$ cat config.mk
export PLATFORM = ihp-sg13g2
export DESIGN_NAME = oneshot_timer_arbiter
export DESIGN_NICKNAME = d
export VERILOG_FILES = /design/src/rtl/oneshot_timer_arbiter_pkg.sv /design/src/rtl/oneshot_timer_arbiter_rr_arbiter.sv /design/src/rtl/oneshot_timer_arbiter.sv
export SDC_FILE = /design/constraint.sdc
export NUM_CORES = 1
export LEC_CHECK = 0
export BUFFER_PORTS_ARGS = -buffer_cell sg13g2_buf_2
export CORE_UTILIZATION = 49
export CTS_CLUSTER_DIAMETER = 80
export DETAILED_ROUTE_END_ITERATION = 6
export GPL_ROUTABILITY_DRIVEN = 0
export PLACE_DENSITY_LB_ADDON = 0.12
export SYNTH_ARGS = -nofsm -noshare
export SYNTH_HDL_FRONTEND = slang
export SYNTH_SLANG_ARGS = --single-unit
export TNS_END_PERCENT = 1
$ cat constraint.sdc
create_clock -name clk -period 1.57 [get_ports clk]
set_clock_uncertainty 0.1 [all_clocks]
set_input_delay 0 -clock clk [delete_from_list [all_inputs] [get_ports clk]]
set_output_delay 0 -clock clk [all_outputs]
set_load 0.01 [all_outputs]
$ cat src/rtl/oneshot_timer_arbiter_pkg.sv
// oneshot_timer_arbiter_pkg: state encoding shared by the one-shot timer arbiter.
package oneshot_timer_arbiter_pkg;

    typedef logic [1:0] state_t;

    localparam state_t IDLE = 2'd0;
    localparam state_t RUN  = 2'd1;
    localparam state_t DONE = 2'd2;

endpackage

$ cat src/rtl/oneshot_timer_arbiter_rr_arbiter.sv
// rr_arbiter: combinational round-robin pick; search starts just above the last winner.
module rr_arbiter #(
    parameter int N  = 4,
    parameter int IW = $clog2(N)
) (
    input  logic [N-1:0]  req,
    input  logic [IW-1:0] last,
    output logic [N-1:0]  gnt,
    output logic [IW-1:0] idx
);

    // Second pass overrides the wrap-around choice when a requester sits above last.
    always_comb begin
        idx = '0;
        for (int i = N - 1; i >= 0; i--)
            if (req[i]) idx = IW'(i);
        for (int i = N - 1; i >= 0; i--)
            if (req[i] && i > int'(last)) idx = IW'(i);
        gnt = (req != '0) ? (N'(1) << idx) : '0;
    end

endmodule

$ cat src/rtl/oneshot_timer_arbiter.sv
// oneshot_timer_arbiter: one shared down-counting delay timer granted round-robin
// to CHANNELS requesters, returning a one-cycle done pulse to the owner on expiry.
module oneshot_timer_arbiter
    import oneshot_timer_arbiter_pkg::*;
#(
    parameter int CHANNELS = 4,
    parameter int BITS     = 8,
    parameter int ID_BITS  = 2
) (
    input  logic                     clk,
    input  logic                     rst,
    input  logic                     tick,
    input  logic [CHANNELS-1:0]      req,
    input  logic [CHANNELS*BITS-1:0] delay,
    input  logic [CHANNELS-1:0]      abort,
    output logic [CHANNELS-1:0]      ack,
    output logic [CHANNELS-1:0]      done,
    output logic                     busy,
    output logic [ID_BITS-1:0]       grant_id,
    output logic [BITS-1:0]          remaining
);

    state_t                state_q, state_d;
    logic [BITS-1:0]       cnt_q, cnt_d;
    logic [ID_BITS-1:0]    grant_q, grant_d;
    logic [ID_BITS-1:0]    last_q, last_d;
    logic [CHANNELS-1:0]   ack_q, ack_d;
    logic [CHANNELS-1:0]   done_q, done_d;
    logic [CHANNELS-1:0]   win_oh;
    logic [ID_BITS-1:0]    win_idx;
    logic [BITS-1:0]       win_delay;

    rr_arbiter #(.N(CHANNELS), .IW(ID_BITS)) u_arb (
        .req  (req),
        .last (last_q),
        .gnt  (win_oh),
        .idx  (win_idx)
    );

    assign win_delay = delay[win_idx*BITS +: BITS];

    // done is raised on the RUN->DONE edge so it is visible exactly while in DONE.
    always_comb begin
        state_d = state_q;
        cnt_d   = cnt_q;
        grant_d = grant_q;
        last_d  = last_q;
        ack_d   = '0;
        done_d  = '0;
        if (state_q == IDLE) begin
            if (req != '0) begin
                cnt_d   = win_delay;
                grant_d = win_idx;
                last_d  = win_idx;
                ack_d   = win_oh;
                state_d = RUN;
            end
        end else if (state_q == RUN) begin
            if (abort[grant_q]) begin
                state_d = IDLE;
            end else if (cnt_q == '0) begin
                state_d = DONE;
                done_d  = CHANNELS'(1) << grant_q;
            end else if (tick) begin
                cnt_d = cnt_q - 1'b1;
            end
        end else begin
            state_d = IDLE;
        end
    end

    always_ff @(posedge clk or negedge rst) begin
        if (!rst) begin
            state_q <= IDLE;
            cnt_q   <= '0;
            grant_q <= '0;
            last_q  <= ID_BITS'(CHANNELS - 1);
            ack_q   <= '0;
            done_q  <= '0;
        end else begin
            state_q <= state_d;
            cnt_q   <= cnt_d;
            grant_q <= grant_d;
            last_q  <= last_d;
            ack_q   <= ack_d;
            done_q  <= done_d;
        end
    end

    assign ack       = ack_q;
    assign done      = done_q;
    assign busy      = state_q != IDLE;
    assign grant_id  = grant_q;
    assign remaining = cnt_q;

endmodule

==> summary.md, run 1 <==
| Metric | Value |
|---|---|
| Result of the run | `completed` |
| Initial antenna violation count | `0` |
| Hold Slack | `0.0249 ns` |
| Remaining global-route overflow | `0` |
| Leakage | `0.0997 uW` |
| TAP cells | `0` |
| CP endpoint kind | `flip-flop` |
| Utilization after layout | `0.737` |
| DR WL/cell | `approximately 25 microns` |
| Global-route usage over all layers | `0.0852` |
| Min-delay worst type | `input port to flip-flop` |
| Post-Synthesis Cell Area | `approximately 2400 sq um` |
| Initial Util | `0.503` |
| Sequential Area | `1080 sq um` |
| Metal3 usage | `0.118` |
| Syn_nets | `~200` |
| Fill cells | `roughly 230` |
| Final min period | `about 1.5 ns` |
| Setup violators final | `0` |
| CTS H-tree depth | `2` |
| Crit path launch type | `flip-flop` |
| Die Y | `roughly 100 microns` |
| Critical-path maximum fanout | `8` |
| WP data arrival | `1.43 ns` |
| GR peak layer | `Metal2` |
| Clock Path Buffers | `2` |
| Ys flop type | `dfrbpq_1` |
| Synth Instances | `159` |
| First-pass GRT wire length | `~10 mm` |
| Layout area overhead | `46.5%` |
| Number of global-route vias before repair | `between 1500 and 2000` |
| Count leader, synth | `dfrbpq_1` |
| Share of the synthesized area in the top cell type | `0.456` |
| DIE WIDTH | `around 100 microns` |
| CTS tree | `done` |
| # clock sinks | `22` |
| Antenna fix cells | `0` |
| Post-DP HPWL | `around 4.9 mm` |
| GR Util Metal2 | `0.229` |
| Max-fanout violation count | `0` |
| Post-CTS Setup Inserts | `0` |
| Ranking of synthesized cells by area | `dfrbpq_1, a221oi_1, o21ai_1, a22oi_1, nor2_1` |
| Max-slew headroom | `0.854` |
| Max frequency | `slightly below 700 MHz` |
| Switching power | `about 740 uW` |
| Detailed Route Iter0 Violations | `approximately 120` |
| First-pass detailed-route iteration total | `4` |
| DIE AREA | `roughly 11000 sq um` |
| Part of the Yosys area used for sequential elements | `0.456` |
| Cell internal pwr | `1530 uW` |
| Hold Vio Cnt, Final | `0` |
| Clock-pin slew on the worst setup and hold paths | `0.07 ns` |
| Seq cells post-synth | `22` |
| WP data required | `1.54 ns` |
| Sequential power share | `0.510` |
| Multi-input gate area | `around 1200 sq um` |
| TNS Setup | `0 ns` |
| Post-synthesis cell type count | `24` |
| I/O pin total | `62` |
| Via Count | `between 1500 and 2000` |
| Placeable Area | `about 4700 sq um` |
| Max-slew violations | `0` |
| Clk pwr share | `0.080` |
| Largest net degree at the start of global routing | `9` |
| Maxcap violations | `0` |
| Port bufs | `61` |
| CTS root buffer | `buf_2` |
| Switch share | `0.327` |
| Combinational power share | `0.410` |
| Worst vdd ir | `slightly above 8 mV` |
| TritonCTS Buffers | `5` |
| Power per Cell Area | `between 600 and 700 nW/um^2` |
| Commonest cells in the synthesized netlist | `dfrbpq_1, nor2_1, a221oi_1, inv_1, o21ai_1` |
| Synth Warn # | `1` |
| Ratio of cells with drive above 1 in the final layout | `0.286` |
| Routed Wire Length | `6.58 mm` |
| RSZ-0062 raised after global routing | `false` |
| Post-route clock period utilization | `0.931` |
| Setup CP Type | `flip-flop to flip-flop` |
| Synth area leader | `dfrbpq_1` |
| Vias/cell | `roughly 6.0` |
| GRT Metal4 Usage | `0.00993` |
| Layout net count | `between 300 and 400` |
| Slew @ Worst Pin | `between 0.3 and 0.4 ns` |
| DRC viols | `0` |
| DRT antenna net count | `0` |
| Syn_area_per_cell | `roughly 15 sq um` |
| Site Rows | `18` |
| Worst skew pair latency | `about 0.20 ns` |
-- area by class of cell --
| type | instances | area share |
|---|---|---|
| clock inverter | 2 | 0.00314 |
| timing repair buffer | 102 | 0.313 |
| sequential | 22 | 0.312 |
| clock buffer | 5 | 0.0131 |
| inverter | 14 | 0.0225 |
| multi-input combinational | 117 | 0.336 |
-- state kept, by name, summed over array words and instances, names as in the netlist --
register / flops
state_q: 2
last_q: 2
done: 4
remaining: 8
grant_id: 2
ack: 4
-- timing repair --
action | in CTS | in global routing
hold buffers | 24 | 1
setup endpoints to repair | 0 | 4
hold endpoints to repair | 8 | 1
resized for setup | 0 | 6
-- metrics by stage --
step / cell area (sq um) / cells / power [uW] / worst slack [ns]
after global placement: 2990 / 230 / 1990 / 0.128
after detailed placement: 2990 / 230 / 2030 / 0.0785
after floorplan: 2370 / 159 / 1670 / 0.165
after CTS: 3440 / 261 / 2250 / 0.0212
final: 3470 / 262 / 2270 / 0.109
after global routing: 3470 / 262 / 2420 / 0.00874
-- worst max-delay path: stages (launching register included) --
cell and delay (ns):
dfrbpq_1 0.23, inv_1 0.07, a21oi_1 0.08, o21ai_1 0.15
buf_2 0.17, a22oi_1 0.08, dlygate4sd3_1 0.39, a22oi_1 0.06
-- logic make-up (layout without fill, tap and decap cells) --
logic type,after synthesis,count (layout),share of synthesized area
mux,1,1,0.00767
buf+inv,20,123,0.0514
compound gates,53,53,0.251
simple gates,63,63,0.234
flops,22,22,0.456
-- worst paths after layout --
check / startpoint / end / slack [ns] / depth (start not counted)
max in group asynchronous: rst / ack[2] / 0.82 / 3
worst min register to register: grant_id[0] / done[2] / 0.20 / 1
worst max-delay path: last_q[0] / remaining[2] / 0.11 / 7
worst min-delay path: req[2] / ack[0] / 0.02 / 4
worst max register to register: last_q[0] / remaining[2] / 0.11 / 7
min in group asynchronous: rst / ack[1] / 0.25 / 2
-- cell usage in the layout, fill, tap and decap left out, types with 4 or more instances in the layout --
master	netlist	layout
nand2b_1	4	4
dlygate4sd3_1	0	25
a22oi_1	11	11
buf_2	1	70
a21oi_1	9	9
inv_1	14	15
dfrbpq_1	22	20
buf_1	5	12
a221oi_1	14	14
and2_1	9	9
nor2_1	16	16
nor2b_1	5	5
o21ai_1	14	14
nand2_1	12	12
a21o_1	5	5
-- per-layer routing --
metal / vias up / wire length (microns)
Metal1: 802 / -
Metal2: 705 / 3590
Metal3: 68 / 2540
Metal4: 0 / 458
Metal5: - / 0
-- power by group through the flow --
stage                     sequential (uW)  combinational (uW)  clock, uW
after floorplan                      1160                 510          0
after global placement               1160                 836          0
after detailed placement             1160                 863          0
after CTS                            1150                 916        190
after global routing                 1180                1030        212
final                                1160                 931        182
No activity file was read; power rests on OpenSTA's default activity.
==> run 2: changes to the inputs <==
Settings changed: CORE_ASPECT_RATIO set to 0.8, CTS_BUF_LIST set to sg13g2_buf_16.
==> summary.md, run 2 (synthesis results as in run 1) <==
| Metric | Value |
|---|---|
| Result of the run | `completed (unchanged)` |
| CTS H-tree depth | `2 (unchanged)` |
| Site Rows | `16 (was 18)` |
| Post-DP Area | `3020 sq um (was 2990 sq um)` |
| TAP cells | `0 (unchanged)` |
| Ratio of cells with drive above 1 in the final layout | `0.294 (was 0.286)` |
| Final instance area | `3380 sq um (was 3470 sq um)` |
| Hold Vio Cnt, Final | `0 (unchanged)` |
| I/O pin total | `62 (unchanged)` |
| Slew @ Worst Pin | `0.389 ns (was 0.366 ns)` |
| RSZ-0062 raised after global routing | `false (unchanged)` |
| Commonest non-fill, non-tap cell in the layout | `buf_2 (unchanged)` |
| DIE AREA | `10900 sq um (about the same)` |
| Global-route usage over all layers | `0.0854 (was 0.0852)` |
| Crit path largest cell delay | `0.33 ns (was 0.39 ns)` |
| Largest net degree at the start of global routing | `9 (unchanged)` |
| DIE WIDTH | `113 microns (was 104 microns)` |
| Remaining global-route overflow | `0 (unchanged)` |
| Number of global-route vias before repair | `1539 (was 1574)` |
| TNS Setup | `0 ns (unchanged)` |
| Maxcap violations | `0 (unchanged)` |
| Setup CP Type | `flip-flop to flip-flop (unchanged)` |
| First-pass GRT wire length | `10.1 mm (about the same)` |
| Min-delay worst type | `input port to flip-flop (unchanged)` |
| DRT Metal2 WL | `3.31 mm (was 3.59 mm)` |
| Post-DP HPWL | `5.19 mm (was 4.93 mm)` |
| Max-slew headroom | `0.845 (was 0.854)` |
| Utilization after layout | `0.723 (was 0.737)` |
| Placeable Area | `4670 sq um (was 4700 sq um)` |
| Clock-pin slew on the worst setup and hold paths | `0.02 ns (was 0.07 ns)` |
| Layout net count | `291 (was 305)` |
| Leading cell types in the layout, fill and taps excluded | `buf_2, dfrbpq_1, nor2_1, inv_1, buf_1 (was buf_2, dlygate4sd3_1, dfrbpq_1, nor2_1, inv_1)` |
| Worst vdd ir | `7.33 mV (was 8.23 mV)` |
| Max-slew violations | `0 (unchanged)` |
| Cell Chain, Critical Path | `inv_1 -> a21oi_1 -> o21ai_1 -> buf_2 -> a22oi_1 -> a221oi_1 (was inv_1 -> a21oi_1 -> o21ai_1 -> buf_2 -> a22oi_1 -> dlygate4sd3_1 -> a22oi_1)` |
| Via Count | `1562 (was 1575)` |
| WL Metal4 | `342 microns (was 458 microns)` |
| DRC viols | `0 (unchanged)` |
| Fill cells | `241 (was 234)` |
| Slowest CP cell | `o21ai_1 (was dlygate4sd3_1)` |
| Worst skew pair latency | `0.13 ns (was 0.20 ns)` |
| Routed Wire Length | `6.47 mm (was 6.58 mm)` |
| Post-route clock period utilization | `0.894 (was 0.931)` |
| Detailed Route Iter0 Violations | `210 (was 117)` |
| CTS tree | `done (unchanged)` |
| Max reg flops | `8 (unchanged)` |
| WP buf/inv | `2 (was 3)` |
| Layout area overhead | `42.9% (was 46.5%)` |
| DRT antenna net count | `0 (unchanged)` |
| Crit path max-delay family | `compound AO/OA/AOI/OAI gates (was buffers and inverters)` |
| Antenna fix cells | `0 (unchanged)` |
| WL Metal3 | `2.82 mm (was 2.54 mm)` |
| CP endpoint kind | `flip-flop (unchanged)` |
| # clock sinks | `22 (unchanged)` |
| Initial antenna violation count | `0 (unchanged)` |
| Final min period | `1.40 ns (was 1.46 ns)` |
| WP data required | `1.46 ns (was 1.54 ns)` |
| Crit path launch type | `flip-flop (unchanged)` |
| Power per Cell Area | `810 nW/um^2 (was 655 nW/um^2)` |
| Port bufs | `61 (unchanged)` |
| Max frequency | `713 MHz (was 684 MHz)` |
| Setup violators final | `0 (unchanged)` |
| Clock Path Buffers | `2 (unchanged)` |
| Max-fanout violation count | `0 (unchanged)` |
| CTS root buffer | `buf_16 (was buf_2)` |
| Critical-path maximum fanout | `7 (was 8)` |
| Die Y | `97.2 microns (was 104 microns)` |
| Leakage | `0.103 uW (was 0.0997 uW)` |
| TritonCTS Buffers | `5 (unchanged)` |
| First-pass detailed-route iteration total | `4 (unchanged)` |
| Initial Util | `0.506 (was 0.503)` |
| WP data arrival | `1.30 ns (was 1.43 ns)` |
| DR WL/cell | `26.1 microns (was 25.1 microns)` |
| Vias/cell | `6.30 (was 6.01)` |
run 2: cell count changes in the layout (fill, tap and decap cells not counted):
cell	delta
dlygate4sd3_1	-18
inv_2	-1
buf_16	+5
buf_1	+3
dfrbpq_1	+2
inv_1	+1
dfrbpq_2	-2
buf_2	-4
run 2: per-stage QoR:
stage | setup WS (ns) | instances | total power [uW] | hold WS, ns
3_3_place_gp | 0.0913 | 233 | 2030 | 0.113
2_1_floorplan | 0.165 | 159 | 1670 | -0.00299
6_report | 0.167 | 248 | 2740 | 0.0106
4_1_cts | 0.0568 | 247 | 2730 | 0.00205
5_1_grt | 0.00687 | 248 | 2900 | 0.0187
3_5_place_dp | 0.0713 | 233 | 2060 | 0.112
run 2: path summary, 6_finish.rpt:
| kind | from | end | slack, ns | cells past startpoint |
|---|---|---|---|---|
| worst max-delay path | last_q[0] | remaining[6] | 0.17 | 6 |
| worst min-delay path | delay[13] | remaining[5] | 0.01 | 3 |
| worst max register to register | last_q[0] | remaining[6] | 0.17 | 6 |
| worst min register to register | grant_id[1] | done[3] | 0.21 | 2 |
| max in group asynchronous | rst | state_q[0] | 0.60 | 4 |
| min in group asynchronous | rst | done[3] | 0.34 | 2 |
run 2: per-layer routing:
metal / vias up / track usage / part of all wire
Metal1: 775 / - / -
Metal2: 720 / 0.229 / 0.51
Metal3: 67 / 0.124 / 0.44
Metal4: 0 / 0.00177 / 0.053
Metal5: - / 0 / 0
run 2: repair_timing:
item	4_1_cts	5_1_grt
hold buffers	7	0
setup buffers	0	1
resized for setup	0	1
hold endpoints to repair	9	0
setup endpoints to repair	0	6
run 2: layout make-up:
cell class | count | area, sq um | area share
Multi-Input combinational cell | 117 | 1170 | 0.345
Sequential cell | 22 | 1080 | 0.319
Clock inverter | 2 | 10.9 | 0.00322
Clock buffer | 5 | 227 | 0.0671
Timing Repair Buffer | 88 | 822 | 0.243
Inverter | 14 | 76.2 | 0.0225
run 2: tightest hold or removal path, cell delays in order:
cell	delay [ns]
buf_2	0.06
a22oi_1	0.07
a221oi_1	0.08
run 2: where the power goes:
part / internal, uW / total, uW / switching, uW
registers: 1030 / 1150 / 121
logic: 417 / 940 / 523
clock network: 467 / 647 / 179
==> run 3: changes to the inputs <==
Settings changed: CORE_UTILIZATION 49 to 37, SKIP_CTS_REPAIR_TIMING set to 1.
==> summary.md, run 3 (synthesis results as in run 1) <==
| Metric | Value |
|---|---|
| Hold Slack | `-0.00643 ns (was 0.0106 ns)` |
| Worst skew pair latency | `0.13 ns (about the same)` |
| DIE WIDTH | `124 microns (was 113 microns)` |
| DR WL/cell | `25.2 microns (was 26.1 microns)` |
| Commonest non-fill, non-tap cell in the layout | `buf_2 (unchanged)` |
| Result of the run | `finished with violations (was completed)` |
| First-pass GRT wire length | `9.94 mm (was 10.1 mm)` |
| Min-delay worst type | `input port to flip-flop (unchanged)` |
| Initial antenna violation count | `0 (unchanged)` |
| RSZ-0062 raised after global routing | `false (unchanged)` |
| Max-slew headroom | `0.856 (was 0.845)` |
| Clock Path Buffers | `2 (unchanged)` |
| First-pass detailed-route iteration total | `4 (unchanged)` |
| Max-slew violations | `0 (unchanged)` |
| Post-DP HPWL | `5.08 mm (was 5.19 mm)` |
| Max frequency | `703 MHz (was 713 MHz)` |
| Site Rows | `18 (was 16)` |
| TAP cells | `0 (unchanged)` |
| WP buf/inv | `2 (unchanged)` |
| Critical-path maximum fanout | `8 (was 7)` |
| Leading cell types in the layout, fill and taps excluded | `buf_2, dfrbpq_1, nor2_1, inv_1, buf_1 (unchanged)` |
| Maxcap violations | `0 (unchanged)` |
| Placeable Area | `6040 sq um (was 4670 sq um)` |
| WP data required | `1.47 ns (was 1.46 ns)` |
| Global-route usage over all layers | `0.0674 (was 0.0854)` |
| TritonCTS Buffers | `5 (unchanged)` |
| Cell Chain, Critical Path | `nand2b_1 -> nand4_1 -> a221oi_1 -> buf_2 -> buf_1 -> a21oi_1 -> or3_1 -> a22oi_1 (was inv_1 -> a21oi_1 -> o21ai_1 -> buf_2 -> a22oi_1 -> a221oi_1)` |
| Slew @ Worst Pin | `0.362 ns (was 0.389 ns)` |
| Vias/cell | `5.96 (was 6.30)` |
| Final instance area | `3340 sq um (was 3380 sq um)` |
| Failing checks | `negative hold slack` |
| Crit path largest cell delay | `0.21 ns (was 0.33 ns)` |
| Largest net degree at the start of global routing | `9 (unchanged)` |
| DRC viols | `0 (unchanged)` |
| Clock-pin slew on the worst setup and hold paths | `0.02 ns (about the same)` |
| Number of global-route vias before repair | `1578 (was 1539)` |
| Layout area overhead | `41.3% (was 42.9%)` |
| Crit path launch type | `flip-flop (unchanged)` |
| Remaining global-route overflow | `0 (unchanged)` |
| WL Metal3 | `2.95 mm (was 2.82 mm)` |
| WP data arrival | `1.32 ns (was 1.30 ns)` |
| CTS H-tree depth | `2 (unchanged)` |
| DRT Metal2 WL | `3.01 mm (was 3.31 mm)` |
| Placement Setup Slack | `0.0576 ns (was 0.0713 ns)` |
| Slowest CP cell | `dfrbpq_2 (was o21ai_1)` |
| Power per Cell Area | `807 nW/um^2 (was 810 nW/um^2)` |
| CTS root buffer | `buf_16 (unchanged)` |
| Port bufs | `61 (unchanged)` |
| CTS tree | `done (unchanged)` |
| Setup CP Type | `flip-flop to flip-flop (unchanged)` |
| WL Metal4 | `194 microns (was 342 microns)` |
| DIE AREA | `13300 sq um (was 10900 sq um)` |
| Leakage | `0.189 uW (was 0.103 uW)` |
| TNS Setup | `0 ns (unchanged)` |
| Worst vdd ir | `5.84 mV (was 7.33 mV)` |
| Crit path max-delay family | `simple AND/OR/NAND/NOR gates (was compound AO/OA/AOI/OAI gates)` |
| Die Y | `107 microns (was 97.2 microns)` |
| Antenna fix cells | `0 (unchanged)` |
| Final min period | `1.42 ns (was 1.40 ns)` |
| Routed Wire Length | `6.16 mm (was 6.47 mm)` |
| # clock sinks | `22 (unchanged)` |
| Initial Util | `0.392 (was 0.506)` |
| Post-DP Area | `3010 sq um (was 3020 sq um)` |
| Setup WS post-layout | `0.147 ns (was 0.167 ns)` |
| Detailed Route Iter0 Violations | `87 (was 210)` |
| Hold Vio Cnt, Final | `2 (was 0)` |
| CP endpoint kind | `flip-flop (unchanged)` |
| Max-fanout violation count | `0 (unchanged)` |
| Setup violators final | `0 (unchanged)` |
| DRT antenna net count | `0 (unchanged)` |
| Ratio of cells with drive above 1 in the final layout | `0.291 (was 0.294)` |
| Max reg flops | `8 (unchanged)` |
| Via Count | `1454 (was 1562)` |
| Layout net count | `287 (was 291)` |
| I/O pin total | `62 (unchanged)` |
| Post-route clock period utilization | `0.906 (was 0.894)` |
-- run 3: through the flow --
stage                     std cells  total power (uW)  utilization
after global routing            244              2860        0.553
final                           244              2700        0.553
after CTS                       238              2700        0.538
after floorplan                 159              1670            -
after detailed placement        231              2050        0.499
after global placement          231              2040        0.499
-- run 3: final cells by class --
type,instances,area [sq um]
clock inverter,2,10.9
multi-input combinational,117,1170
timing repair buffer,84,784
inverter,14,76.2
fill,355,2700
clock buffer,5,227
sequential,22,1080
-- run 3: worst register-to-register path: cells and delay by family, from the launching register on --
family                 cells  stage delay, ns
AO/OA/AOI/OAI              3            0.34
buffers and inverters      2            0.27
flip-flops                 1            0.21
AND/OR/NAND/NOR            3            0.37
-- run 3: worst paths after layout --
path                            cells past startpoint            to         from  slack [ns]
min in group asynchronous                           2   grant_id[0]          rst        0.36
worst max register to register                      8  remaining[2]  grant_id[0]        0.15
max in group asynchronous                           4     last_q[1]          rst        0.64
worst max-delay path                                8  remaining[2]  grant_id[0]        0.15
worst min register to register                      1       done[2]  grant_id[0]        0.20
worst min-delay path                                3  remaining[2]    delay[10]      -0.006
-- run 3: layer usage --
layer / vias to the layer above / share of wire / global-route usage
Metal1: 764 / - / -
Metal2: 641 / 0.49 / 0.169
Metal3: 49 / 0.48 / 0.109
Metal4: 0 / 0.032 / 0.000374
Metal5: - / 0 / 0
-- run 3: report_power, final --
part	total [uW]	switching, uW	internal, uW
combinational	890	480	410
sequential	1170	134	1030
clock	642	175	467
total	2700	789	1910
